<file path="config.mk">
export PLATFORM = asap7
export DESIGN_NAME = chime_clock
export DESIGN_NICKNAME = d
export VERILOG_FILES = /design/src/rtl/clock_pkg.sv /design/src/rtl/bcd_mod_counter.sv /design/src/rtl/chime_clock.sv
export SDC_FILE = /design/constraint.sdc
export NUM_CORES = 1
export LEC_CHECK = 0
export BUFFER_PORTS_ARGS = -buffer_cell BUFx2_ASAP7_75t_R
export CAP_MARGIN = 20
export CORE_ASPECT_RATIO = 0.75
export CORE_MARGIN = 1
export CORE_UTILIZATION = 53
export CORNER = TC
export DETAILED_ROUTE_END_ITERATION = 7
export PLACE_DENSITY_LB_ADDON = 0.25
export SLEW_MARGIN = 20
export SYNTH_ARGS = -nofsm -noshare
export SYNTH_HDL_FRONTEND = slang
export SYNTH_SLANG_ARGS = --single-unit
export TNS_END_PERCENT = 1
</file>
<file path="constraint.sdc">
# times in ps, capacitances in fF
create_clock -name clk -period 650 [get_ports clk]
set_clock_uncertainty 5 [all_clocks]
set_input_delay 97.5 -clock clk [delete_from_list [all_inputs] [get_ports clk]]
set_output_delay 97.5 -clock clk [all_outputs]
set_load 3 [all_outputs]
</file>
<file path="src/rtl/clock_pkg.sv">
// Shared types, BCD limits and small helpers for the chime clock.
package clock_pkg;

    typedef enum logic [1:0] {
        ST_IDLE,
        ST_PHRASE,
        ST_GAP,
        ST_STRIKE
    } chime_state_e;

    localparam logic [7:0] SEC_MAX  = 8'h59;
    localparam logic [7:0] HR12_MAX = 8'h12;
    localparam logic [7:0] HR24_MAX = 8'h23;

    function automatic logic bcd_valid(input logic [7:0] v);
        return (v[7:4] <= 4'd9) && (v[3:0] <= 4'd9);
    endfunction

    function automatic logic [7:0] bcd_inc(input logic [7:0] v);
        if (v[3:0] == 4'd9) begin
            return {v[7:4] + 4'd1, 4'd0};
        end
        return {v[7:4], v[3:0] + 4'd1};
    endfunction

    // Number of Westminster phrases for the minute just reached (0 = no chime).
    function automatic logic [2:0] phrases_for_minute(input logic [7:0] mm);
        case (mm)
            8'h15:   return 3'd1;
            8'h30:   return 3'd2;
            8'h45:   return 3'd3;
            8'h00:   return 3'd4;
            default: return 3'd0;
        endcase
    endfunction

    // Hour strikes in 12-hour terms: 24h values fold mod 12, and 0 strikes twelve.
    function automatic logic [3:0] strikes_for_hour(input logic [7:0] hh, input logic mode24);
        logic [4:0] bin;
        bin = {1'b0, hh[7:4]} * 5'd10 + {1'b0, hh[3:0]};
        if (mode24 && bin >= 5'd12) begin
            bin = bin - 5'd12;
        end
        if (bin == 5'd0) begin
            bin = 5'd12;
        end
        return bin[3:0];
    endfunction

endpackage

</file>
<file path="src/rtl/bcd_mod_counter.sv">
// Two-digit BCD counter 00..MAX with synchronous load and a carry on wrap.
module bcd_mod_counter
    import clock_pkg::*;
#(
    parameter logic [7:0] MAX = SEC_MAX
) (
    input  logic       clk,
    input  logic       reset,
    input  logic       inc,
    input  logic       load,
    input  logic [7:0] load_val,
    output logic [7:0] value,
    output logic       carry
);

    logic [7:0] value_q;
    logic [7:0] value_d;

    always_comb begin
        value_d = value_q;
        if (load) begin
            value_d = load_val;
        end else if (inc) begin
            value_d = (value_q == MAX) ? 8'h00 : bcd_inc(value_q);
        end
    end

    always_ff @(posedge clk or posedge reset) begin
        if (reset) begin
            value_q <= 8'h00;
        end else begin
            value_q <= value_d;
        end
    end

    assign value = value_q;
    assign carry = inc && (value_q == MAX);

endmodule

</file>
<file path="src/rtl/chime_clock.sv">
// BCD time-of-day clock (12/24h) with load validation and a Westminster
// quarter-chime sequencer that follows the hour with strikes.
module chime_clock
    import clock_pkg::*;
#(
    parameter int CLKS_PER_SEC = 1,
    parameter bit MODE_24H     = 1'b0,
    parameter int NOTE_CYCLES  = 4
) (
    input  logic       clk,
    input  logic       reset,
    input  logic       ena,
    input  logic       load,
    input  logic [7:0] load_hh,
    input  logic [7:0] load_mm,
    input  logic [7:0] load_ss,
    input  logic       load_pm,
    output logic [7:0] hh,
    output logic [7:0] mm,
    output logic [7:0] ss,
    output logic       pm,
    output logic       load_err,
    output logic       chime,
    output logic [2:0] chime_phrase,
    output logic       strike,
    output logic       chime_busy
);

    localparam int PW = (CLKS_PER_SEC > 1) ? $clog2(CLKS_PER_SEC) : 1;
    localparam int CW = $clog2(NOTE_CYCLES);
    localparam logic [PW-1:0] PRESC_LAST = PW'(CLKS_PER_SEC - 1);
    localparam logic [CW-1:0] NOTE_LAST  = CW'(NOTE_CYCLES - 1);
    localparam logic [7:0]    HH_RESET   = MODE_24H ? 8'h00 : HR12_MAX;

    logic [PW-1:0] presc_q, presc_d;
    logic [7:0]    hh_q, hh_d;
    logic          pm_q, pm_d;
    logic          load_err_q, load_err_d;
    chime_state_e  state_q, state_d;
    logic [2:0]    phrase_q, phrase_d;
    logic [2:0]    nphr_q, nphr_d;
    logic [3:0]    strikes_q, strikes_d;
    logic [CW-1:0] note_q, note_d;

    logic       fields_ok, hh_ok, load_legal;
    logic       tick, advance;
    logic       ss_carry, mm_carry;
    logic [7:0] mm_after;
    logic [2:0] quarter_n;
    logic [3:0] quarter_s;
    logic       trigger;
    logic       note_last;

    // ---------------- load validation and prescaler ----------------
    always_comb begin
        if (MODE_24H) begin
            hh_ok = (load_hh <= HR24_MAX);
        end else begin
            hh_ok = (load_hh >= 8'h01) && (load_hh <= HR12_MAX);
        end
        fields_ok = bcd_valid(load_hh) && bcd_valid(load_mm) && bcd_valid(load_ss)
                    && (load_mm <= SEC_MAX) && (load_ss <= SEC_MAX) && hh_ok;
        load_legal = load && fields_ok;
        load_err_d = load && !fields_ok;
    end

    assign tick    = ena && (presc_q == PRESC_LAST);
    // Any load, even a rejected one, holds the time for that cycle.
    assign advance = tick && !load;

    always_comb begin
        presc_d = presc_q;
        if (load_legal) begin
            presc_d = '0;
        end else if (ena) begin
            presc_d = tick ? '0 : presc_q + PW'(1);
        end
    end

    // ---------------- seconds / minutes / hours ----------------
    bcd_mod_counter #(.MAX(SEC_MAX)) u_ss (
        .clk      (clk),
        .reset    (reset),
        .inc      (advance),
        .load     (load_legal),
        .load_val (load_ss),
        .value    (ss),
        .carry    (ss_carry)
    );

    bcd_mod_counter #(.MAX(SEC_MAX)) u_mm (
        .clk      (clk),
        .reset    (reset),
        .inc      (ss_carry),
        .load     (load_legal),
        .load_val (load_mm),
        .value    (mm),
        .carry    (mm_carry)
    );

    always_comb begin
        hh_d = hh_q;
        pm_d = pm_q;
        if (load_legal) begin
            hh_d = load_hh;
            pm_d = MODE_24H ? (load_hh >= 8'h12) : load_pm;
        end else if (mm_carry) begin
            if (MODE_24H) begin
                hh_d = (hh_q == HR24_MAX) ? 8'h00 : bcd_inc(hh_q);
                pm_d = (hh_d >= 8'h12);
            end else if (hh_q == HR12_MAX) begin
                hh_d = 8'h01;
            end else begin
                hh_d = bcd_inc(hh_q);
                if (hh_q == 8'h11) begin
                    pm_d = !pm_q;
                end
            end
        end
    end

    // ---------------- quarter detection ----------------
    always_comb begin
        if (mm_carry) begin
            mm_after = 8'h00;
        end else if (ss_carry) begin
            mm_after = bcd_inc(mm);
        end else begin
            mm_after = mm;
        end
        quarter_n = phrases_for_minute(mm_after);
        quarter_s = (mm_after == 8'h00) ? strikes_for_hour(hh_d, MODE_24H) : 4'd0;
        trigger   = ss_carry && (quarter_n != 3'd0);
    end

    // ---------------- chime sequencer ----------------
    assign note_last = (note_q == NOTE_LAST);

    always_comb begin
        state_d      = state_q;
        phrase_d     = phrase_q;
        nphr_d       = nphr_q;
        strikes_d    = strikes_q;
        note_d       = note_q;
        chime        = 1'b0;
        chime_phrase = 3'd0;
        strike       = 1'b0;
        chime_busy   = (state_q != ST_IDLE);

        case (state_q)
            ST_IDLE: begin
                if (trigger) begin
                    state_d   = ST_PHRASE;
                    phrase_d  = 3'd1;
                    nphr_d    = quarter_n;
                    strikes_d = quarter_s;
                    note_d    = '0;
                end
            end
            ST_PHRASE: begin
                chime        = 1'b1;
                chime_phrase = phrase_q;
                note_d       = note_q + CW'(1);
                if (note_last) begin
                    note_d = '0;
                    if (phrase_q < nphr_q) begin
                        state_d = ST_GAP;
                    end else if (strikes_q != 4'd0) begin
                        state_d = ST_STRIKE;
                    end else begin
                        state_d = ST_IDLE;
                    end
                end
            end
            ST_GAP: begin
                note_d = note_q + CW'(1);
                if (note_last) begin
                    note_d   = '0;
                    phrase_d = phrase_q + 3'd1;
                    state_d  = ST_PHRASE;
                end
            end
            ST_STRIKE: begin
                strike = (note_q == '0);
                note_d = note_q + CW'(1);
                if (note_last) begin
                    note_d    = '0;
                    strikes_d = strikes_q - 4'd1;
                    if (strikes_q == 4'd1) begin
                        state_d = ST_IDLE;
                    end
                end
            end
            default: begin
                state_d = ST_IDLE;
            end
        endcase

        // A successful time set silences whatever is sounding.
        if (load_legal) begin
            state_d = ST_IDLE;
            note_d  = '0;
        end
    end

    always_ff @(posedge clk or posedge reset) begin
        if (reset) begin
            presc_q    <= '0;
            hh_q       <= HH_RESET;
            pm_q       <= 1'b0;
            load_err_q <= 1'b0;
            state_q    <= ST_IDLE;
            phrase_q   <= 3'd0;
            nphr_q     <= 3'd0;
            strikes_q  <= 4'd0;
            note_q     <= '0;
        end else begin
            presc_q    <= presc_d;
            hh_q       <= hh_d;
            pm_q       <= pm_d;
            load_err_q <= load_err_d;
            state_q    <= state_d;
            phrase_q   <= phrase_d;
            nphr_q     <= nphr_d;
            strikes_q  <= strikes_d;
            note_q     <= note_d;
        end
    end

    assign hh       = hh_q;
    assign pm       = pm_q;
    assign load_err = load_err_q;

endmodule
</file>
<file path="asap7_excerpts/config.mk">
# Excerpt of asap7/config.mk
# The design's config.mk overrides what is set with ?=.
export DONT_USE_CELLS          = *x1p*_ASAP7* *xp*_ASAP7*
export DONT_USE_CELLS          += SDF* ICG*
export PLACE_DENSITY ?= 0.60
export MIN_ROUTING_LAYER       ?= M2
export MIN_CLK_ROUTING_LAYER   ?= M4
export MAX_ROUTING_LAYER       ?= M7
</file>
<file path="asap7_excerpts/tech.lef">
# Excerpt of asap7/lef/asap7_tech_1x_201209.lef
LAYER M2
  TYPE ROUTING ;
  DIRECTION HORIZONTAL ;
  WIDTH 0.018 ;
  PITCH 0.045 0.036 ;
END M2
LAYER M3
  TYPE ROUTING ;
  DIRECTION VERTICAL ;
  PITCH 0.036 ;
  WIDTH 0.018 ;
END M3
LAYER M4
  TYPE ROUTING ;
  DIRECTION HORIZONTAL ;
  PITCH 0.048 ;
  WIDTH 0.024 ;
END M4
LAYER M5
  TYPE ROUTING ;
  DIRECTION VERTICAL ;
  PITCH 0.048 ;
  WIDTH 0.024 ;
END M5
LAYER M6
  TYPE ROUTING ;
  DIRECTION HORIZONTAL ;
  PITCH 0.064 ;
  WIDTH 0.032 ;
END M6
LAYER M7
  TYPE ROUTING ;
  DIRECTION VERTICAL ;
  PITCH 0.064 ;
  WIDTH 0.032 ;
  TYPE ROUTING ;
  DIRECTION VERTICAL ;
END M7
# Excerpt of asap7/lef/asap7sc7p5t_28_R_1x_220121a.lef
SITE asap7sc7p5t
  CLASS CORE ;
  SIZE 0.054 BY 0.270 ;
END asap7sc7p5t
</file>
<file path="asap7_excerpts/setRC.tcl">
# Excerpt of asap7/setRC.tcl
# Resistance in kohm and capacitance in fF, per um of wire. Final timing uses extracted values instead.
set_layer_rc -layer M2 -resistance 4.62311E-02 -capacitance 1.84542E-01
set_layer_rc -layer M3 -resistance 3.63251E-02 -capacitance 1.53955E-01
set_layer_rc -layer M4 -resistance 2.03083E-02 -capacitance 1.89434E-01
set_layer_rc -layer M5 -resistance 1.93005E-02 -capacitance 1.71593E-01
set_layer_rc -layer M6 -resistance 1.18619E-02 -capacitance 1.76146E-01
set_layer_rc -layer M7 -resistance 1.25311E-02 -capacitance 1.47030E-01
set_wire_rc -signal -resistance 3.23151E-02 -capacitance 1.73323E-01
set_wire_rc -clock -resistance 5.13971E-02 -capacitance 1.44549E-01
</file>
<file path="asap7_excerpts/cells.lib">
/* An excerpt, not the whole library; the values are those that the flow read. Cells: for some kinds
   of gate, the type with the most instances after synthesis of run 1. Some cells of the worst setup
   path after layout of run 1 are included. Delay tables are given for some arcs of that path. Units
   and nominal conditions, the same in each file, are given once. Other cells, attributes and tables
   are omitted. */
/* asap7/lib/NLDM/asap7sc7p5t_INVBUF_RVT_TT_nldm_220122.lib.gz */
library (asap7sc7p5t_INVBUF_RVT_TT_nldm_211120) {
  delay_model : table_lookup;
  capacitive_load_unit (1,ff);
  leakage_power_unit : "1pW";
  time_unit : "1ps";
  voltage_unit : "1V";
  nom_temperature : 25;
  nom_voltage : 0.7;
  operating_conditions (PVT_0P7V_25C) {
    process : 1;
    temperature : 25;
    voltage : 0.7;
  }
  lu_table_template (delay_template_7x7_x1) {
    variable_1 : input_net_transition;
    variable_2 : total_output_net_capacitance;
  }
  cell (INVx1_ASAP7_75t_R) {
    area : 0.04374;
    leakage_power () {
      value : 51.1588;
    }
    pin (Y) {
      direction : output;
      function : "!A";
      max_capacitance : 46.08;
      timing () {
        related_pin : "A";
        timing_sense : negative_unate;
        timing_type : combinational;
        cell_rise (delay_template_7x7_x1) {
          index_1 ("5, 10, 20, 40, 80, 160, 320");
          index_2 ("0.72, 1.44, 2.88, 5.76, 11.52, 23.04, 46.08");
          values ( \
            "6.90715, 9.84125, 15.5755, 26.9756, 49.6911, 95.0852, 185.841", \
            "8.69936, 11.6159, 17.3129, 28.738, 51.4415, 96.774, 187.526", \
            "11.5932, 15.2686, 21.1646, 32.4575, 55.0418, 100.506, 191.151", \
            "15.6899, 20.6986, 28.2361, 39.9619, 62.513, 107.798, 198.791", \
            "21.0838, 28.1233, 38.7407, 54.3196, 77.9532, 123.03, 213.516", \
            "28.5652, 38.3047, 53.061, 74.7708, 106.1, 154.007, 243.749", \
            "38.8422, 52.0426, 72.259, 102.852, 146.785, 210.057, 305.864" \
          );
        }
      }
    }
    pin (A) {
      direction : input;
      capacitance : 0.619928;
    }
  }
}
/* asap7/lib/NLDM/asap7sc7p5t_SEQ_RVT_TT_nldm_220123.lib */
library (asap7sc7p5t_SEQ_RVT_TT_nldm_220123) {
  lu_table_template (delay_template_7x7) {
    variable_1 : input_net_transition;
    variable_2 : total_output_net_capacitance;
  }
  cell (DFFASRHQNx1_ASAP7_75t_R) {
    area : 0.37908;
    leakage_power () {
      value : 288.555;
    }
    pin (QN) {
      direction : output;
      function : "IQN";
      max_capacitance : 46.08;
      timing () {
        related_pin : "CLK";
        timing_sense : non_unate;
        timing_type : rising_edge;
        cell_fall (delay_template_7x7) {
          index_1 ("5, 10, 20, 40, 80, 160, 320");
          index_2 ("0.72, 1.44, 2.88, 5.76, 11.52, 23.04, 46.08");
          values ( \
            "52.3163, 58.133, 67.2161, 80.6453, 102.26, 141.037, 216.121", \
            "54.0278, 59.8579, 68.9454, 82.3745, 103.994, 142.767, 217.848", \
            "57.3852, 63.2169, 72.3062, 85.7377, 107.359, 146.133, 221.215", \
            "63.0432, 68.8819, 77.9739, 91.4094, 113.046, 151.79, 226.828", \
            "71.2421, 77.1001, 86.1947, 99.6339, 121.274, 160.028, 235.072", \
            "82.509, 88.3227, 97.4044, 110.844, 132.466, 171.227, 246.26", \
            "97.6352, 103.419, 112.47, 125.896, 147.549, 186.348, 261.403" \
          );
        }
      }
    }
    pin (CLK) {
      direction : input;
      capacitance : 0.462899;
    }
    pin (D) {
      direction : input;
      capacitance : 0.561679;
    }
    pin (RESETN) {
      direction : input;
      capacitance : 0.73979;
    }
    pin (SETN) {
      direction : input;
      capacitance : 1.07945;
    }
    ff (IQN,IQNN) {
      clear : "!SETN";
      clocked_on : "CLK";
      next_state : "!D";
      preset : "!RESETN";
    }
  }
}
/* asap7/lib/NLDM/asap7sc7p5t_SIMPLE_RVT_TT_nldm_211120.lib.gz */
library (asap7sc7p5t_SIMPLE_RVT_TT_nldm_211120) {
  lu_table_template (delay_template_7x7_x1) {
    variable_1 : input_net_transition;
    variable_2 : total_output_net_capacitance;
  }
  cell (AND3x1_ASAP7_75t_R) {
    area : 0.08748;
    leakage_power () {
      value : 100.76;
    }
    pin (Y) {
      direction : output;
      function : "(A * B * C)";
      max_capacitance : 46.08;
    }
    pin (A) {
      direction : input;
      capacitance : 0.589755;
    }
    pin (B) {
      direction : input;
      capacitance : 0.553015;
    }
    pin (C) {
      direction : input;
      capacitance : 0.55229;
    }
  }
  cell (NAND2x2_ASAP7_75t_R) {
    area : 0.1458;
    pin (Y) {
      direction : output;
      function : "(!A) + (!B)";
      max_capacitance : 92.16;
      timing () {
        related_pin : "A";
        timing_sense : negative_unate;
        timing_type : combinational;
        cell_rise (delay_template_7x7_x1) {
          index_1 ("5, 10, 20, 40, 80, 160, 320");
          index_2 ("1.44, 2.88, 5.76, 11.52, 23.04, 46.08, 92.16");
          values ( \
            "10.308, 13.3441, 19.0595, 30.568, 53.4593, 99.1586, 190.513", \
            "12.0015, 14.9962, 20.89, 32.3737, 55.2773, 100.898, 192.259", \
            "15.6461, 18.69, 24.5359, 36.0475, 58.9927, 104.532, 195.885", \
            "21.1904, 25.2834, 32.0861, 43.7188, 66.3631, 112.205, 203.298", \
            "28.903, 34.6813, 43.8463, 58.3173, 81.7271, 126.992, 217.873", \
            "40.2223, 47.9293, 60.3941, 80.5302, 110.895, 157.637, 248.58", \
            "56.9282, 67.1518, 84.3181, 111.403, 153.341, 214.891, 310.729" \
          );
        }
      }
    }
    pin (A) {
      direction : input;
      capacitance : 1.92205;
    }
    pin (B) {
      direction : input;
      capacitance : 2.03952;
    }
  }
}
</file>
======== Word level (Yosys, flattened, before mapping) ========
Cells that the tools add are included.
W data, S select, Z words.
storage, ports and cells
  register bits ........................... 41
  input port bits ......................... 29
  output and inout bits ................... 32
  logic and storage cells ................. 165
operators by class
  $add $sub $neg .......................... 11
  multiply operators ...................... 1
  $lt $le $gt $ge ......................... 11
  eq/ne operators ......................... 24
  multiplexer cells ....................... 61
  bitwise logic cells ..................... 1
  reduce and logical (&&, ||, !) cells .... 43
operators with widths
  operator               count
  $mux W8                18
  $add A4 B1 Y4 const B  6
  $eq A8 B5 Y1 const B   3
  $eq A8 B7 Y1 const B   3
  $le A4 B4 Y1 const B   6
  $mux W2                11
  $mux W1                20
  $le A8 B7 Y1 const B   2
  $logic_and A1 B1 Y1    16
  $mux W4                4
  $reduce_bool A2 Y1     8
  $ne A3 B3 Y1 const B   5
  $eq A4 B4 Y1 const B   3
  $pmux W3 S4            1
  $mux W3                3
  $reduce_and A3 Y1      3
  $reduce_bool A3 Y1     3
  $eq A8 B6 Y1 const B   1
  $ge A8 B1 Y1 const B   1
  $le A8 B5 Y1 const B   1
  $logic_not A8 Y1       1
  $ne A2 B2 Y1 const B   4
  $pmux W2 S4            1
  $pmux W4 S2            1
  other kinds (20)       27

======== Depth between registers and ports, before layout ========
Gate-level depths: netlist of run 1.
  word-level depth ........................ 20
  depth in mapped cells ................... 18

======== Hierarchy ========
A second synthesis of run 1 with hierarchy kept.
second synthesis, totals
  cell total of the unflattened synthesis .. 387
  area total of the unflattened synthesis .. 49.572 µm²
by module, submodules not included
  module           instances  cells each  area an instance (µm²)
  chime_clock      1          255         31.930
  bcd_mod_counter  2          66          8.821

======== Worst setup path before layout of run 1 ========
Ideal clock, no wire load.
  path type ............................... input port to flip-flop
  from .................................... in ena
  to ...................................... reg strikes_q[2]
  setup time .............................. 21.0 ps
  data arrival time ....................... 632.0 ps
  required time ........................... 624.0 ps
  setup slack ............................. -8.0 ps
  cell stages on the path ................. 17
  buffers on the path ..................... 1
  cell sequence ........................... INVx1 -> OR3x1 -> OR4x2 -> BUFx6f -> OR3x1 -> OR3x1 -> XNOR2x2 -> OA211x2 -> AO21x1 -> FAx1 -> INVx1 -> OA211x2 -> OR5x1 -> XNOR2x2 -> XOR2x2 -> OR3x1 -> NAND2x2
between the ends
  elaborated cells on any way between the ends .. 24
RTL lines
  element                           RTL line               RTL
  start, declared                   chime_clock.sv:12      input logic ena,
  $logic_and A1 B1 Y1               chime_clock.sv:67      assign tick = ena && (presc_q == PRESC_LAST);
  $logic_and A1 B1 Y1               chime_clock.sv:69      assign advance = tick && !load;
  $logic_and A1 B1 Y1 (2 in a row)  bcd_mod_counter.sv:37  assign carry = inc && (value_q == MAX);
  $mux W8                           chime_clock.sv:107     end else if (mm_carry) begin
  $mux W8                           chime_clock.sv:104     if (load_legal) begin
  named net hh_d[3]                 chime_clock.sv:36      logic [7:0] hh_q, hh_d;
  $add A5 B4 Y5                     clock_pkg.sv:40        bin = {1'b0, hh[7:4]} * 5'd10 + {1'b0, hh[3:0]};
  $logic_not A5 Y1                  clock_pkg.sv:44        if (bin == 5'd0) begin
  $mux W4                           clock_pkg.sv:44
  $mux W4                           chime_clock.sv:132     quarter_s = (mm_after == 8'h00) ? strikes_for_hour(hh_d, MODE_24H) : 4'd0;
  $mux W4                           chime_clock.sv:152     if (trigger) begin
  $pmux W4 S2                       chime_clock.sv:150     case (state_q)
  end signal, assigned              chime_clock.sv:225     strikes_q <= strikes_d;
  end, declared                     chime_clock.sv:42      logic [3:0] strikes_q, strikes_d;
The timed path passes the listed nets, and every way through them passes these cells. The select of a mux whose other input is x is not followed.
A chain may end at the register's enable or synchronous reset.

======== Worst setup path after layout of run 1 ========
  from .................................... reg u_mm.value_q[3], in the netlist u_mm.value[3]
  to ...................................... reg strikes_q[3]
between the ends
  word-level cells in the longest chain between the ends .. 13
  elaborated cells on any way between the ends .. 28
RTL lines
  element                                                                 RTL line               RTL
  start, declared                                                         bcd_mod_counter.sv:16  logic [7:0] value_q;
  start signal, assigned                                                  bcd_mod_counter.sv:32  value_q <= value_d;
  parallel branches: the longest is 13 deep, another holds $add A5 B4 Y5  n/a
Parallel ways; which one is timed is not known. The select of a mux whose other input is x is not followed.

======== Cells and area after synthesis of run 1, for the excerpt's cell types ========
instances and area
  library cell      count  total area (µm²)
  INVx1             42     1.837
  DFFASRHQNx1       41     15.542
  AND3x1            29     2.537
  NAND2x2           2      0.292
  other types (43)  274    29.845
  total             388    50.053

======== Worst setup path after layout of run 1, arc by arc ========
Loads are pin plus wire capacitance. Wire resistance can move a delay away from a plain table lookup.
launch
  path type ............................... flip-flop to flip-flop
  launch clock arrival .................... 57.2 ps
arcs
  library cell  arc        edges         wire delay to the input (ps)  input slew (ps)  output load (fF)  arc delay (ps)  output arrival (ps)
  DFFASRHQNx1   CLK -> QN  rise -> fall  0.0                           24.6             4.45              80.6            137.8
  INVx1         A -> Y     fall -> rise  0.7                           51.0             2.58              29.3            167.8
  AND4x1        A -> Y     rise -> rise  0.2                           34.9             4.49              51.6            219.6
  AND4x1        D -> Y     rise -> rise  1.0                           48.5             6.45              61.4            282.0
  AND2x2        A -> Y     rise -> rise  1.3                           65.6             3.06              34.6            317.9
  XNOR2x2       B -> Y     rise -> fall  0.3                           19.9             0.68              36.3            354.5
  OR2x2         B -> Y     fall -> fall  0.1                           9.7              2.85              27.3            381.8
  FAx1          B -> CON   fall -> rise  0.2                           16.8             1.52              30.7            412.7
  FAx1          CI -> CON  rise -> fall  0.1                           47.9             1.95              34.6            447.4
  AND2x2        B -> Y     fall -> fall  0.1                           42.8             0.45              29.3            476.8
  OA211x2       B -> Y     fall -> fall  0.0                           7.9              0.80              34.3            511.1
  OR5x1         C -> Y     fall -> fall  0.1                           13.4             1.38              48.9            560.1
  XNOR2x2       A -> Y     fall -> rise  0.2                           21.2             0.88              31.8            592.0
  XOR2x2        A -> Y     rise -> fall  0.1                           10.1             1.25              27.3            619.4
  OR3x1         A -> Y     fall -> fall  0.1                           11.1             1.91              32.6            652.1
  NAND2x2       A -> Y     fall -> rise  0.1                           20.4             0.84              14.5            666.7
end of the path
  data arrival time ....................... 666.7 ps
  required time ........................... 686.0 ps
  setup slack ............................. 19.3 ps

==> summary by stage, run 1 <==
Outcome
The run finished with clean final reports.

Route
The detailed-route vias per instance is 7.65. In this run, the number of DRC markers left after iteration 0 of detailed routing was 153. Dividing the detail-routed wire length by the instance count gives 2.07 um. The total wire length is 1.16 mm.

For this block, the via count after detailed routing is 4277. The first-pass iteration count of the detailed router is 4. The antenna violation net count after detailed routing is 0.

For this run, design rule violations remaining after detail routing come to 0.

STA
The final number of hold-violating endpoints is 0. Setup violations remaining at the end of the flow were counted as 0. The time the worst path needs with I/O delays and setup is 631 ps. Setup repair after global routing left no endpoint under its margin. In this run the tightest slew margin relative to its limit is 24.2%. The count of final max-slew check failures is 0. In the final timing run, aggregate negative setup slack is 0 ps. Static timing analysis puts the maximum clock frequency at 1590 MHz.

The final critical-path share of the clock period is 97.0%. The worst-margin pin slew is 243 ps.

Synthesis
The dominant combinational cell family by area after synthesis is simple AND/OR/NAND/NOR gates. The cell area that synthesis handed to floorplanning was 50.1 um2. The proportion of synthesized chip area in sequential cells is 31.1%. The area share of xor/xnor cells in the synthesized design is 5.80%. The synthesized-area fraction occupied by adder cells is 1.34%. Ranked by total cell area, the synthesized netlist is headed by DFFASRHQNx1_ASAP7_75t_R (31%), AND3x1_ASAP7_75t_R (5.1%), AO21x1_ASAP7_75t_R (4.9%). The synthesized design devotes to its leading area cell type 31.1% of total area. The prevailing post-synth register cell is DFFASRHQNx1_ASAP7_75t_R. The per-instance average area after synthesis is 0.129 um2. The number of library cell types mapped by synthesis is 47. The synthesized netlist devotes 23.8% of its cell area to compound gates. The area fraction in and, or, nand and nor cells after synthesis is 29.9%. The cell count after synthesis is 388.

For this run, the number of Yosys warnings is 1. For this run, asynchronously set or reset flops after synthesis account for 100%. The synthesized design spends more area on one cell type than any other, namely DFFASRHQNx1_ASAP7_75t_R. In this run, synthesis produced a sequential element count of 41.

CTS
CTS saw 41 sinks. The clock edge transition at the registers on the reported setup and hold paths is 25 ps. TritonCTS built the clock tree. The number of buffers added to fix hold violations after cts is 0. The longest clock path from root to sink contains 2 buffers. The insertion delay of the later-clocked pin in the worst-skew pair is 58 ps. The total number of H-tree levels is 2. The root buffer cell is BUFx4_ASAP7_75t_R.

Buffers inserted during clock tree synthesis total 5. In this run, post-CTS repair resized a total of 0 instances. The post-CTS setup buffer count is 0.

Die
The floorplan has 30 rows. The starting utilization of the core area is 55.3%. The area of the core is 90.5 um2. From bottom edge to top edge, the die measures 10.4 um. The floorplan step set the die width to 13.2 um. The number of I/O pins is 61. The die area is 138 um2.

Cells and area
The number of inserted diodes is 0. The share of layout cells above drive strength 1 is 37.7%. The finished layout holds 559 standard cells, fillers aside.

The area growth from synthesis to layout is 18.2%. The number of nets in the finished design is 529. For this run, the share of the core covered by cells in the final layout is 65.3%.

GRT
Global routing used 10.2% of the available tracks. The first global-routing pass estimated 1.84 mm of wire. The maximum number of pins on one net before global-route repair is 26. The total grt overflow is 0. The via count of the first global-routing pass is 3824.

Pwr
The part of the total power dissipated in combinational logic is 49.2%. The switching power is 139 uW. The internal portion of the total power is 203 uW. In this run, flip-flops and latches consume 34.3% of the power.

The static leakage power is 0.0478 uW. The clock share of power is 16.5%. The power per unit of standard cell area is 5780 nW/um2.

The total power is 342 uW. Net switching is 40.7% of the power. VDD sags by at most 0.00283 V.

Placement
The number of buffers added on ports is 60. In this run, placement finished with an instance count of 551. The congestion estimate from routability-driven global placement came to 0.581. The detailed placement HPWL is 906 um.

Setup path
The data arrival time of the critical path is 667 ps. Data on the critical path is required at its endpoint by 686 ps. Along the worst path, the maximum fanout reaches 8. The number of cell instances on the worst register-to-register path is 15. The critical path endpoint category is a flop.

STA classifies the critical path startpoint as a flop. The critical path class is flop to flop.

Worst hold path
Along the worst hold path, the cell count comes to 2. In this run the worst hold path is classified as primary input to flop.

Flow run
Across the run, the number of max-cap violations was 0.
synthesized netlist by cell type (3+ instances only):
master                    n
AND2x2_ASAP7_75t_R       18
AND3x1_ASAP7_75t_R       29
AND4x1_ASAP7_75t_R       14
AND5x1_ASAP7_75t_R       11
AO21x1_ASAP7_75t_R       28
AO22x1_ASAP7_75t_R        5
AO32x1_ASAP7_75t_R        4
AOI21x1_ASAP7_75t_R       9
AOI22x1_ASAP7_75t_R       4
BUFx2_ASAP7_75t_R        10
BUFx3_ASAP7_75t_R         3
BUFx6f_ASAP7_75t_R        4
DFFASRHQNx1_ASAP7_75t_R  41
INVx1_ASAP7_75t_R        42
INVx2_ASAP7_75t_R         4
NAND2x1_ASAP7_75t_R      16
NOR2x1_ASAP7_75t_R       17
OA211x2_ASAP7_75t_R      10
OA21x2_ASAP7_75t_R       15
OA22x2_ASAP7_75t_R        3
OA31x2_ASAP7_75t_R        5
OAI21x1_ASAP7_75t_R      11
OR2x2_ASAP7_75t_R         8
OR3x1_ASAP7_75t_R        17
OR4x1_ASAP7_75t_R        10
OR4x2_ASAP7_75t_R         4
OR5x1_ASAP7_75t_R         5
XNOR2x2_ASAP7_75t_R      15
final cells by class:
cell class / instances / area, um2
multi-input combinational: 279 / 30.5
fill: 498 / 31.4
tap: 60 / 1.75
tie: 41 / 1.79
timing repair buffer: 81 / 6.21
inverter: 49 / 2.30
sequential: 41 / 15.5
clock buffer: 8 / 1.06
worst max-delay path, cell delays in order, from the launching register on:
cell                     delay (ps)
DFFASRHQNx1_ASAP7_75t_R          81
INVx1_ASAP7_75t_R                29
AND4x1_ASAP7_75t_R               52
AND4x1_ASAP7_75t_R               61
AND2x2_ASAP7_75t_R               35
XNOR2x2_ASAP7_75t_R              36
OR2x2_ASAP7_75t_R                27
FAx1_ASAP7_75t_R                 31
FAx1_ASAP7_75t_R                 35
AND2x2_ASAP7_75t_R               29
OA211x2_ASAP7_75t_R              34
OR5x1_ASAP7_75t_R                49
XNOR2x2_ASAP7_75t_R              32
XOR2x2_ASAP7_75t_R               27
OR3x1_ASAP7_75t_R                33
NAND2x2_ASAP7_75t_R              14
worst paths after layout:
check | startpoint | endpoint | slack (ps)
setup / recovery | u_mm.value[3]$_DFFE_PP0P_ | strikes_q[3]$_DFFE_PP0P_ | 19
hold / removal | load_ss[0] | u_ss.value[0]$_DFFE_PP0P_ | 52
setup reg to reg | u_mm.value[3]$_DFFE_PP0P_ | strikes_q[3]$_DFFE_PP0P_ | 19
hold reg to reg | nphr_q[1]$_DFFE_PP0P_ | nphr_q[1]$_DFFE_PP0P_ | 53
max in group asynchronous | reset | nphr_q[0]$_DFFE_PP0P_ | 436
min in group asynchronous | reset | hh[2]$_DFF_PP0_ | 91
per-layer routing:
layer  vias up  global-route usage [%]  wire [um]
M1        1570                       -          -
M2        2264                    25.5        433
M3         403                    18.9        524
M4          40                    3.17        164
M5           0                    2.30         33
M6           0                       0          0
M7           -                       0          0
state kept, by name (all words and copies together) (netlist names):
signal and cells:
load_err 1, u_ss.value 8, note_q 2, strikes_q 4
state_q 2, pm 1, presc_q 1, hh 8
phrase_q 3, nphr_q 3, u_mm.value 8
cell families after synthesis:
logic type / Yosys count
adder cells (fa/ha/maj): 4
other: 1
flip-flops: 41
AO/OA/AOI/OAI: 101
AND/OR/NAND/NOR: 156
buffers and inverters: 67
XOR/XNOR: 18
metrics by stage:
step / setup WS [ps] / area [um2] / hold slack (ps)
after detailed placement: 6.67 / 58.1 / 54.1
after floorplan: 0.749 / 51.8 / 49.4
after global routing: 2.92 / 59.2 / 50.4
final: 19.3 / 59.2 / 52.0
after CTS: 24.6 / 59.2 / 52.2
after global placement: 17.3 / 58.1 / 53.5
power groups by stage:
stage | clock network (uW) | logic [uW] | registers (uW)
after CTS | 56.7 | 168 | 117
after global placement | 0 | 166 | 119
after floorplan | 0 | 141 | 111
after global routing | 58.8 | 176 | 119
after detailed placement | 0 | 167 | 119
final | 56.3 | 168 | 117
placed cells by master (no fill, tap or decap), types with 5 or more instances in the layout:
| cell | synthesis | final |
|---|---|---|
| AND2x2_ASAP7_75t_R | 18 | 18 |
| AND3x1_ASAP7_75t_R | 29 | 29 |
| AND4x1_ASAP7_75t_R | 14 | 14 |
| AND5x1_ASAP7_75t_R | 11 | 11 |
| AO21x1_ASAP7_75t_R | 28 | 28 |
| AO22x1_ASAP7_75t_R | 5 | 5 |
| AOI21x1_ASAP7_75t_R | 9 | 9 |
| BUFx2_ASAP7_75t_R | 10 | 60 |
| BUFx3_ASAP7_75t_R | 3 | 21 |
| BUFx4_ASAP7_75t_R | 0 | 5 |
| DFFASRHQNx1_ASAP7_75t_R | 41 | 41 |
| INVx1_ASAP7_75t_R | 42 | 42 |
| NAND2x1_ASAP7_75t_R | 16 | 16 |
| NOR2x1_ASAP7_75t_R | 17 | 17 |
| OA211x2_ASAP7_75t_R | 10 | 10 |
| OA21x2_ASAP7_75t_R | 15 | 15 |
| OA31x2_ASAP7_75t_R | 5 | 5 |
| OAI21x1_ASAP7_75t_R | 11 | 11 |
| OR2x2_ASAP7_75t_R | 8 | 8 |
| OR3x1_ASAP7_75t_R | 17 | 16 |
| OR4x1_ASAP7_75t_R | 10 | 10 |
| OR5x1_ASAP7_75t_R | 5 | 5 |
| TIEHIx1_ASAP7_75t_R | 1 | 41 |
| XNOR2x2_ASAP7_75t_R | 15 | 15 |
No activity file was read; power rests on OpenSTA's default activity.
==> run 2: changes to the inputs <==
==> constraint.sdc (replaced) <==
# times in ps, capacitances in fF
create_clock -name clk -period 580 [get_ports clk]
set_clock_uncertainty 5 [all_clocks]
set_input_delay 87 -clock clk [delete_from_list [all_inputs] [get_ports clk]]
set_output_delay 87 -clock clk [all_outputs]
set_load 3 [all_outputs]
==> run 2 against run 1 <==
  * The flow now finishes with violations (negative setup slack)
  * First-iteration DRC count down 34%
  * Sequential share of layout area down 1.9 points
  * Total power up 17%
  * Sequential cell count unchanged
  * Via count up 2.4%
==> summary by stage, run 2 (synthesis results as in run 1) <==
Outcome
Run status: finished, violations left (was finished clean). The final reports fail on negative setup slack.

Pwr
The peak supply drop is 0.00387 V (was 0.00283 V). The static leakage power came to 0.0564 uW (was 0.0478 uW). The power per unit of standard cell area is 6260 nW/um2 (was 5780 nW/um2).

CTS
The insertion delay of the later-clocked pin in the worst-skew pair is 59 ps (was 58 ps). The largest buffer count on any clock path is 2 (unchanged). The number of buffers added to fix hold violations after cts came to 0 (unchanged). The root buffer cell is BUFx4_ASAP7_75t_R (unchanged). The total number of H-tree levels came to 2 (unchanged). The number of clock sinks was 41 (unchanged). The number of clock buffers inserted by TritonCTS is 5 (unchanged). The clock edge transition at the registers on the reported setup and hold paths was 25 ps (about the same).

The CTS tree is done (unchanged).

Cells and area
Commonest non-fill, non-tap cells in the layout: BUFx3_ASAP7_75t_R (69), BUFx2_ASAP7_75t_R (60), INVx1_ASAP7_75t_R (42) (was BUFx2_ASAP7_75t_R (60), INVx1_ASAP7_75t_R (42), DFFASRHQNx1_ASAP7_75t_R (41), TIEHIx1_ASAP7_75t_R (41), AND3x1_ASAP7_75t_R (29)). The number of nets in the finished design is 581 (was 529). The final instance count without filler cells is 611 (was 559).

The most frequent standard cell in the layout excluding fill and tap cells is BUFx3_ASAP7_75t_R (was BUFx2_ASAP7_75t_R). The number of inserted diodes is 0 (unchanged). The cell area after layout came to 63.9 um2 (was 59.2 um2). The number of fill cells in the layout came to 511 (was 498). The share of layout cells above drive strength 1 is 43.6% (was 37.7%). The growth of design area from synthesis to finish is 27.6% (was 18.2%).

Die
The vertical die dimension is 10.4 um (unchanged). The starting utilization of the core area is 55.3% (unchanged). The number of I/O pins was 61 (unchanged). The die area was 138 um2 (unchanged). The site row count came to 30 (unchanged). The area of the core was 90.5 um2 (unchanged). The die width is 13.2 um (unchanged).

Worst hold path
The worst hold path cell count came to 2 (unchanged). The launch point of the worst hold path is load_ss[0] (unchanged). The kind of path behind the tightest hold check is primary input to flop (unchanged). The terminating pin of the worst hold path is u_ss.value[0]$_DFFE_PP0P_ (unchanged).

Placement
The setup slack at placement is -48.2 ps (was 6.67 ps). The detailed placement HPWL is 929 um (was 906 um). The cell count after placement is 600 (was 551). The number of buffers added on ports is 60 (unchanged). The final weighted congestion in routability-driven placement is 0.576 (was 0.581). The total placed instance area is 62.5 um2 (was 58.1 um2).

GRT
The maximum number of pins on one net before global-route repair is 24 (was 26). The wire length of the first global-routing pass came to 1.90 mm (was 1.84 mm). The via count of the first global-routing pass is 4075 (was 3824).

The overall global routing resource usage came to 10.5% (was 10.2%). The total grt overflow came to 0 (unchanged).

STA
The worst hold slack came to 40.8 ps (was 52.0 ps). Setup repair after global routing missed its margin: yes (was no). The top achievable clock speed is 1660 MHz (was 1590 MHz). The final sum of negative setup slack is -42.6 ps (was 0 ps). The worst-margin pin slew is 217 ps (was 243 ps). The setup-violating endpoint count in the final report is 2 (was 0). The worst slew slack as a fraction of its limit is 32.1% (was 24.2%). The time the worst path needs with I/O delays and setup was 601 ps (was 631 ps).

The final number of hold-violating endpoints was 0 (unchanged). The count of final max-slew check failures is 0 (unchanged). The final critical-path share of the clock period was 104% (was 97.0%).

The setup slack of the critical path after layout was -21.4 ps (was 19.3 ps).

Setup path
The data required time at the worst endpoint is 618 ps (was 686 ps). The data arrival time of the critical path is 639 ps (was 667 ps). The critical path class is flop to flop (unchanged). The type of origin of the critical path is a flop (unchanged). The number of cell instances on the worst register-to-register path is 16 (was 15). The critical path endpoint category is a flop (unchanged). The slack of the worst reg-to-reg path is -21 ps (was 19 ps).

The worst reg2reg path startpoint is u_ss.value[5]$_DFFE_PP0P_ (was u_mm.value[3]$_DFFE_PP0P_). The endpoint of the lowest-slack register-to-register path is strikes_q[2]$_DFFE_PP0P_ (was strikes_q[3]$_DFFE_PP0P_). The largest fanout on the critical path came to 3 (was 8).

Route
The detail-routed net length per standard cell is 1.91 um (was 2.07 um). The violation count after the first detailed-routing iteration is 101 (was 153). The count of unresolved DRC violations after routing is 0 (unchanged). The antenna violation net count after detailed routing is 0 (unchanged). The detailed-route vias per instance came to 7.17 (was 7.65). The first-pass iteration count of the detailed router is 4 (unchanged). The total wire length is 1.17 mm (was 1.16 mm). The count of vias placed by the detailed router is 4381 (was 4277).

Flow run
The max-cap violation count came to 0 (unchanged).
run 2: worst max-delay path by stage:
stage,startpoint,cells past startpoint,to,slack [ps]
floorplan,u_ss.value[5]$_DFFE_PP0P_,17,strikes_q[2]$_DFFE_PP0P_,-66
global placement,ena,17,strikes_q[2]$_DFFE_PP0P_,-36
detailed placement,ena,17,strikes_q[3]$_DFFE_PP0P_,-48
CTS,u_ss.value[5]$_DFFE_PP0P_,16,strikes_q[3]$_DFFE_PP0P_,-20
global route,u_ss.value[5]$_DFFE_PP0P_,16,strikes_q[2]$_DFFE_PP0P_,-31
finish,u_ss.value[5]$_DFFE_PP0P_,16,strikes_q[2]$_DFFE_PP0P_,-21
run 2: timing repair:
| item | 4_1_cts | 5_1_grt |
|---|---|---|
| endpoints found under the setup margin | 2 | 2 |
| pin swaps | 6 | 0 |
| resized for setup | 3 | 0 |
| setup buffers | 3 | 0 |
run 2: report_power, final:
part / total (uW) / switching, uW / leakage (uW) / internal, uW
Clock: 59.4 / 29.7 / 0.00127 / 29.7
Combinational: 213 / 101 / 0.0480 / 111
Sequential: 128 / 28.9 / 0.00713 / 98.6
Total: 400 / 160 / 0.0564 / 240
run 2: worst max-delay path: stages, from the launching register on:
cell                     delay (ps)
DFFASRHQNx1_ASAP7_75t_R          72
INVx4_ASAP7_75t_R                10
OR4x2_ASAP7_75t_R                49
OR4x2_ASAP7_75t_R                50
OR3x1_ASAP7_75t_R                34
OR3x1_ASAP7_75t_R                33
XNOR2x2_ASAP7_75t_R              27
OA211x2_ASAP7_75t_R              35
AO21x2_ASAP7_75t_R               31
FAx1_ASAP7_75t_R                 33
INVx1_ASAP7_75t_R                22
OA211x2_ASAP7_75t_R              40
OR5x1_ASAP7_75t_R                39
XNOR2x2_ASAP7_75t_R              31
XOR2x2_ASAP7_75t_R               27
OR3x1_ASAP7_75t_R                33
NAND2x2_ASAP7_75t_R              12
run 2: layer usage:
metal  track usage (%)  wire [um]
M2                25.2        437
M3                20.9        556
M4                3.31        149
M5                2.06         24
M6                   0          0
M7                   0          0
run 2: final cells by class:
cell class / instances / area (um2) / share of cell area (%)
tie cells: 41 / 1.79 / 2.81
multi-input cells: 279 / 30.5 / 47.7
clock inverters: 1 / 0.102 / 0.160
well taps: 60 / 1.75 / 2.74
inverters: 49 / 2.30 / 3.61
flip-flops and latches: 41 / 15.5 / 24.3
clock buffers: 7 / 0.889 / 1.39
repair buffers: 133 / 11.0 / 17.2
run 2: through the flow:
step / total power, uW / utilization [%]
final: 400 / 70.5
after CTS: 400 / 70.5
after detailed placement: 342 / 69.1
after global placement: 339 / 69.1
after floorplan: 282 / -
after global routing: 415 / 70.5
==> run 3: changes to the inputs <==
--- a/config.mk
+++ b/config.mk
@@ -12,7 +12,7 @@
 export CORE_UTILIZATION = 53
 export CORNER = TC
 export DETAILED_ROUTE_END_ITERATION = 7
-export PLACE_DENSITY_LB_ADDON = 0.25
+export PLACE_DENSITY_LB_ADDON = 0.12
 export SLEW_MARGIN = 20
 export SYNTH_ARGS = -nofsm -noshare
 export SYNTH_HDL_FRONTEND = slang
==> run 3 against run 2 <==
  * The run still ends with negative setup slack unresolved
  * Non-clock buffer count decreased by 2
  * Critical path type unchanged
  * Cell area decreased by 0.37%
  * Global-route usage decreased by 0.097 points
  * First-iteration DRC count decreased by 6.9%
  * Clock power about the same
  * Largest power group unchanged
  * Sequential cell count unchanged
  * Critical endpoint unchanged
  * Hold slack improved by 1.1 ps
  * Die area unchanged
  * Sequential share of layout area increased by 0.089 points
  * Largest cell class unchanged
  * Via count increased by 2.1%
==> summary by stage, run 3 (synthesis results as in run 1) <==
Setup path
The most prevalent standard cell on the critical path is OR3x1_ASAP7_75t_R (unchanged). The cell at the slowest stage of the critical path was DFFASRHQNx1_ASAP7_75t_R (unchanged). The critical path endpoint category is a flop (unchanged).

The cell type group with the largest total delay on the critical path is simple AND/OR/NAND/NOR gates (unchanged). The peak per-stage delay on the critical path is 72 ps (about the same). The worst reg2reg path startpoint is u_ss.value[5]$_DFFE_PP0P_ (unchanged). The data required time at the worst endpoint is 617 ps (was 618 ps).

The number of cell instances on the worst register-to-register path is 16 (unchanged). The total number of cells along the worst setup path is 16 (unchanged). CP Cell Sequence: INVx4 > OR4x2 > OR4x2 > OR3x1 > OR3x1 > XNOR2x2 > OA211x2 > AO21x2 > FAx1 > INVx1 > OA211x2 > OR5x1 > XNOR2x2 > XOR2x2 > OR3x1 > NAND2x2 (unchanged). The end of the critical path is strikes_q[2]$_DFFE_PP0P_ (unchanged). The endpoint of the lowest-slack register-to-register path is strikes_q[2]$_DFFE_PP0P_ (unchanged). The largest fanout on the critical path is 3 (unchanged). The critical path class is flop to flop (unchanged). The slack of the worst reg-to-reg path was -22 ps (was -21 ps). The type of origin of the critical path is a flop (unchanged). The total buffers and inverters traversed by the critical path is 2 (unchanged). The launching instance or port of the critical path is u_ss.value[5]$_DFFE_PP0P_ (unchanged). The data arrival time of the critical path was 639 ps (about the same).

GRT
The wire length of the first global-routing pass is 1.88 mm (was 1.90 mm). The total grt overflow is 0 (unchanged). The overall global routing resource usage is 10.4% (was 10.5%). The maximum number of pins on one net before global-route repair is 26 (was 24).

The via count of the first global-routing pass is 3988 (was 4075).

CTS
The total number of H-tree levels is 2 (unchanged). The number of buffers added to fix hold violations after cts is 0 (unchanged). The number of clock buffers inserted by TritonCTS came to 5 (unchanged). The largest buffer count on any clock path came to 2 (unchanged). The insertion delay of the later-clocked pin in the worst-skew pair is 58 ps (was 59 ps). The root buffer cell is BUFx4_ASAP7_75t_R (unchanged). The clock edge transition at the registers on the reported setup and hold paths is 25 ps (about the same).

The number of clock sinks is 41 (unchanged). The CTS tree is done (unchanged).

Worst hold path
The kind of path behind the tightest hold check is primary input to flop (unchanged).

Cells and area
Commonest non-fill, non-tap cells in the layout: BUFx3_ASAP7_75t_R (68), BUFx2_ASAP7_75t_R (60), INVx1_ASAP7_75t_R (42) (was BUFx3_ASAP7_75t_R (69), BUFx2_ASAP7_75t_R (60), INVx1_ASAP7_75t_R (42)). The most frequent standard cell in the layout excluding fill and tap cells is BUFx3_ASAP7_75t_R (unchanged). The number of nets in the finished design is 579 (was 581). The share of layout cells above drive strength 1 was 43.4% (was 43.6%). The final core utilization is 70.3% (was 70.5%). The number of inserted diodes was 0 (unchanged). The growth of design area from synthesis to finish came to 27.1% (was 27.6%).

Die
The vertical die dimension came to 10.4 um (unchanged). The die area was 138 um2 (unchanged). The die width is 13.2 um (unchanged). The starting utilization of the core area is 55.3% (unchanged). The area of the core came to 90.5 um2 (unchanged). The number of I/O pins came to 61 (unchanged).

The site row count is 30 (unchanged).

STA
The final number of hold-violating endpoints came to 0 (unchanged). The worst slew slack as a fraction of its limit is 51.2% (was 32.1%). The worst hold slack was 42.0 ps (was 40.8 ps). The setup-violating endpoint count in the final report came to 2 (unchanged).

The time the worst path needs with I/O delays and setup is 602 ps (was 601 ps). The top achievable clock speed was 1660 MHz (about the same). The count of final max-slew check failures is 0 (unchanged). The setup slack of the critical path after layout came to -22.1 ps (was -21.4 ps). Setup repair after global routing missed its margin: yes (unchanged).

The worst-margin pin slew is 156 ps (was 217 ps). The final critical-path share of the clock period was 104% (about the same).

Outcome
Violations in the final reports: negative setup slack (unchanged). Run status: finished, violations left (unchanged).

Flow run
The max-cap violation count is 0 (unchanged).

Route
The antenna violation net count after detailed routing is 0 (unchanged). The count of vias placed by the detailed router is 4475 (was 4381). The first-pass iteration count of the detailed router is 4 (unchanged). The count of unresolved DRC violations after routing is 0 (unchanged). The total wire length is 1.18 mm (was 1.17 mm).

The detailed-route vias per instance is 7.35 (was 7.17). The detail-routed net length per standard cell is 1.94 um (was 1.91 um). The violation count after the first detailed-routing iteration is 94 (was 101).

Pwr
The total power is 404 uW (was 400 uW). The power per unit of standard cell area came to 6350 nW/um2 (was 6260 nW/um2). The static leakage power is 0.0558 uW (was 0.0564 uW). The peak supply drop came to 0.00415 V (was 0.00387 V).

Placement
The setup slack at placement came to -42.6 ps (was -48.2 ps). The number of buffers added on ports is 60 (unchanged). The detailed placement HPWL is 944 um (was 929 um). The final weighted congestion in routability-driven placement is 0.580 (was 0.576).
==> run 3: worst min path at each step <==
stage	startpoint	end	slack (ps)	cells after the start
2_1_floorplan	nphr_q[1]$_DFFE_PP0P_	nphr_q[1]$_DFFE_PP0P_	49	1
3_3_place_gp	nphr_q[1]$_DFFE_PP0P_	nphr_q[1]$_DFFE_PP0P_	53	1
3_5_place_dp	nphr_q[1]$_DFFE_PP0P_	nphr_q[1]$_DFFE_PP0P_	53	1
4_1_cts	load_mm[0]	u_mm.value[0]$_DFFE_PP0P_	41	2
5_1_grt	load_mm[0]	u_mm.value[0]$_DFFE_PP0P_	41	2
6_report	load_mm[0]	u_mm.value[0]$_DFFE_PP0P_	42	2
==> run 3: through the flow <==
stage | instance area [um2] | cells | setup TNS [ps]
final | 63.6 | 609 | -43.5
after global routing | 63.6 | 609 | -63.0
after CTS | 63.5 | 608 | -38.0
after detailed placement | 62.2 | 597 | -83.5
after global placement | 62.2 | 597 | -67.6
after floorplan | 51.8 | 428 | -131
==> run 3: cell type report <==
class | count | area, um2
Multi-Input combinational cell | 279 | 30.5
Fill cell | 505 | 26.9
Sequential cell | 41 | 15.5
Timing Repair Buffer | 131 | 10.8
Inverter | 49 | 2.30
Tie cell | 41 | 1.79
Tap cell | 60 | 1.75
Clock buffer | 7 | 0.889
Clock inverter | 1 | 0.102
==> run 3: repair_timing <==
item	CTS	global route
gates cloned	0	0
gates resized for setup	2	1
setup endpoints to repair	2	2
pin swaps	6	1
setup buffers	3	1
==> run 3: power breakdown <==
group          switching [uW]  internal, uW
Clock                    30.0          29.7
Sequential               29.4          98.6
Combinational             103           113
Total                     162           242
==> run 3: per-layer routing <==
| layer | global-route usage (%) | routed length (um) | up-vias | part of all wire, % |
|---|---|---|---|---|
| M1 | - | - | 1669 | - |
| M2 | 25.3 | 433 | 2412 | 37 |
| M3 | 20.6 | 568 | 359 | 48 |
| M4 | 3.17 | 152 | 35 | 13 |
| M5 | 2.00 | 27 | 0 | 2.3 |
| M6 | 0 | 0 | 0 | 0 |
| M7 | 0 | 0 | - | 0 |
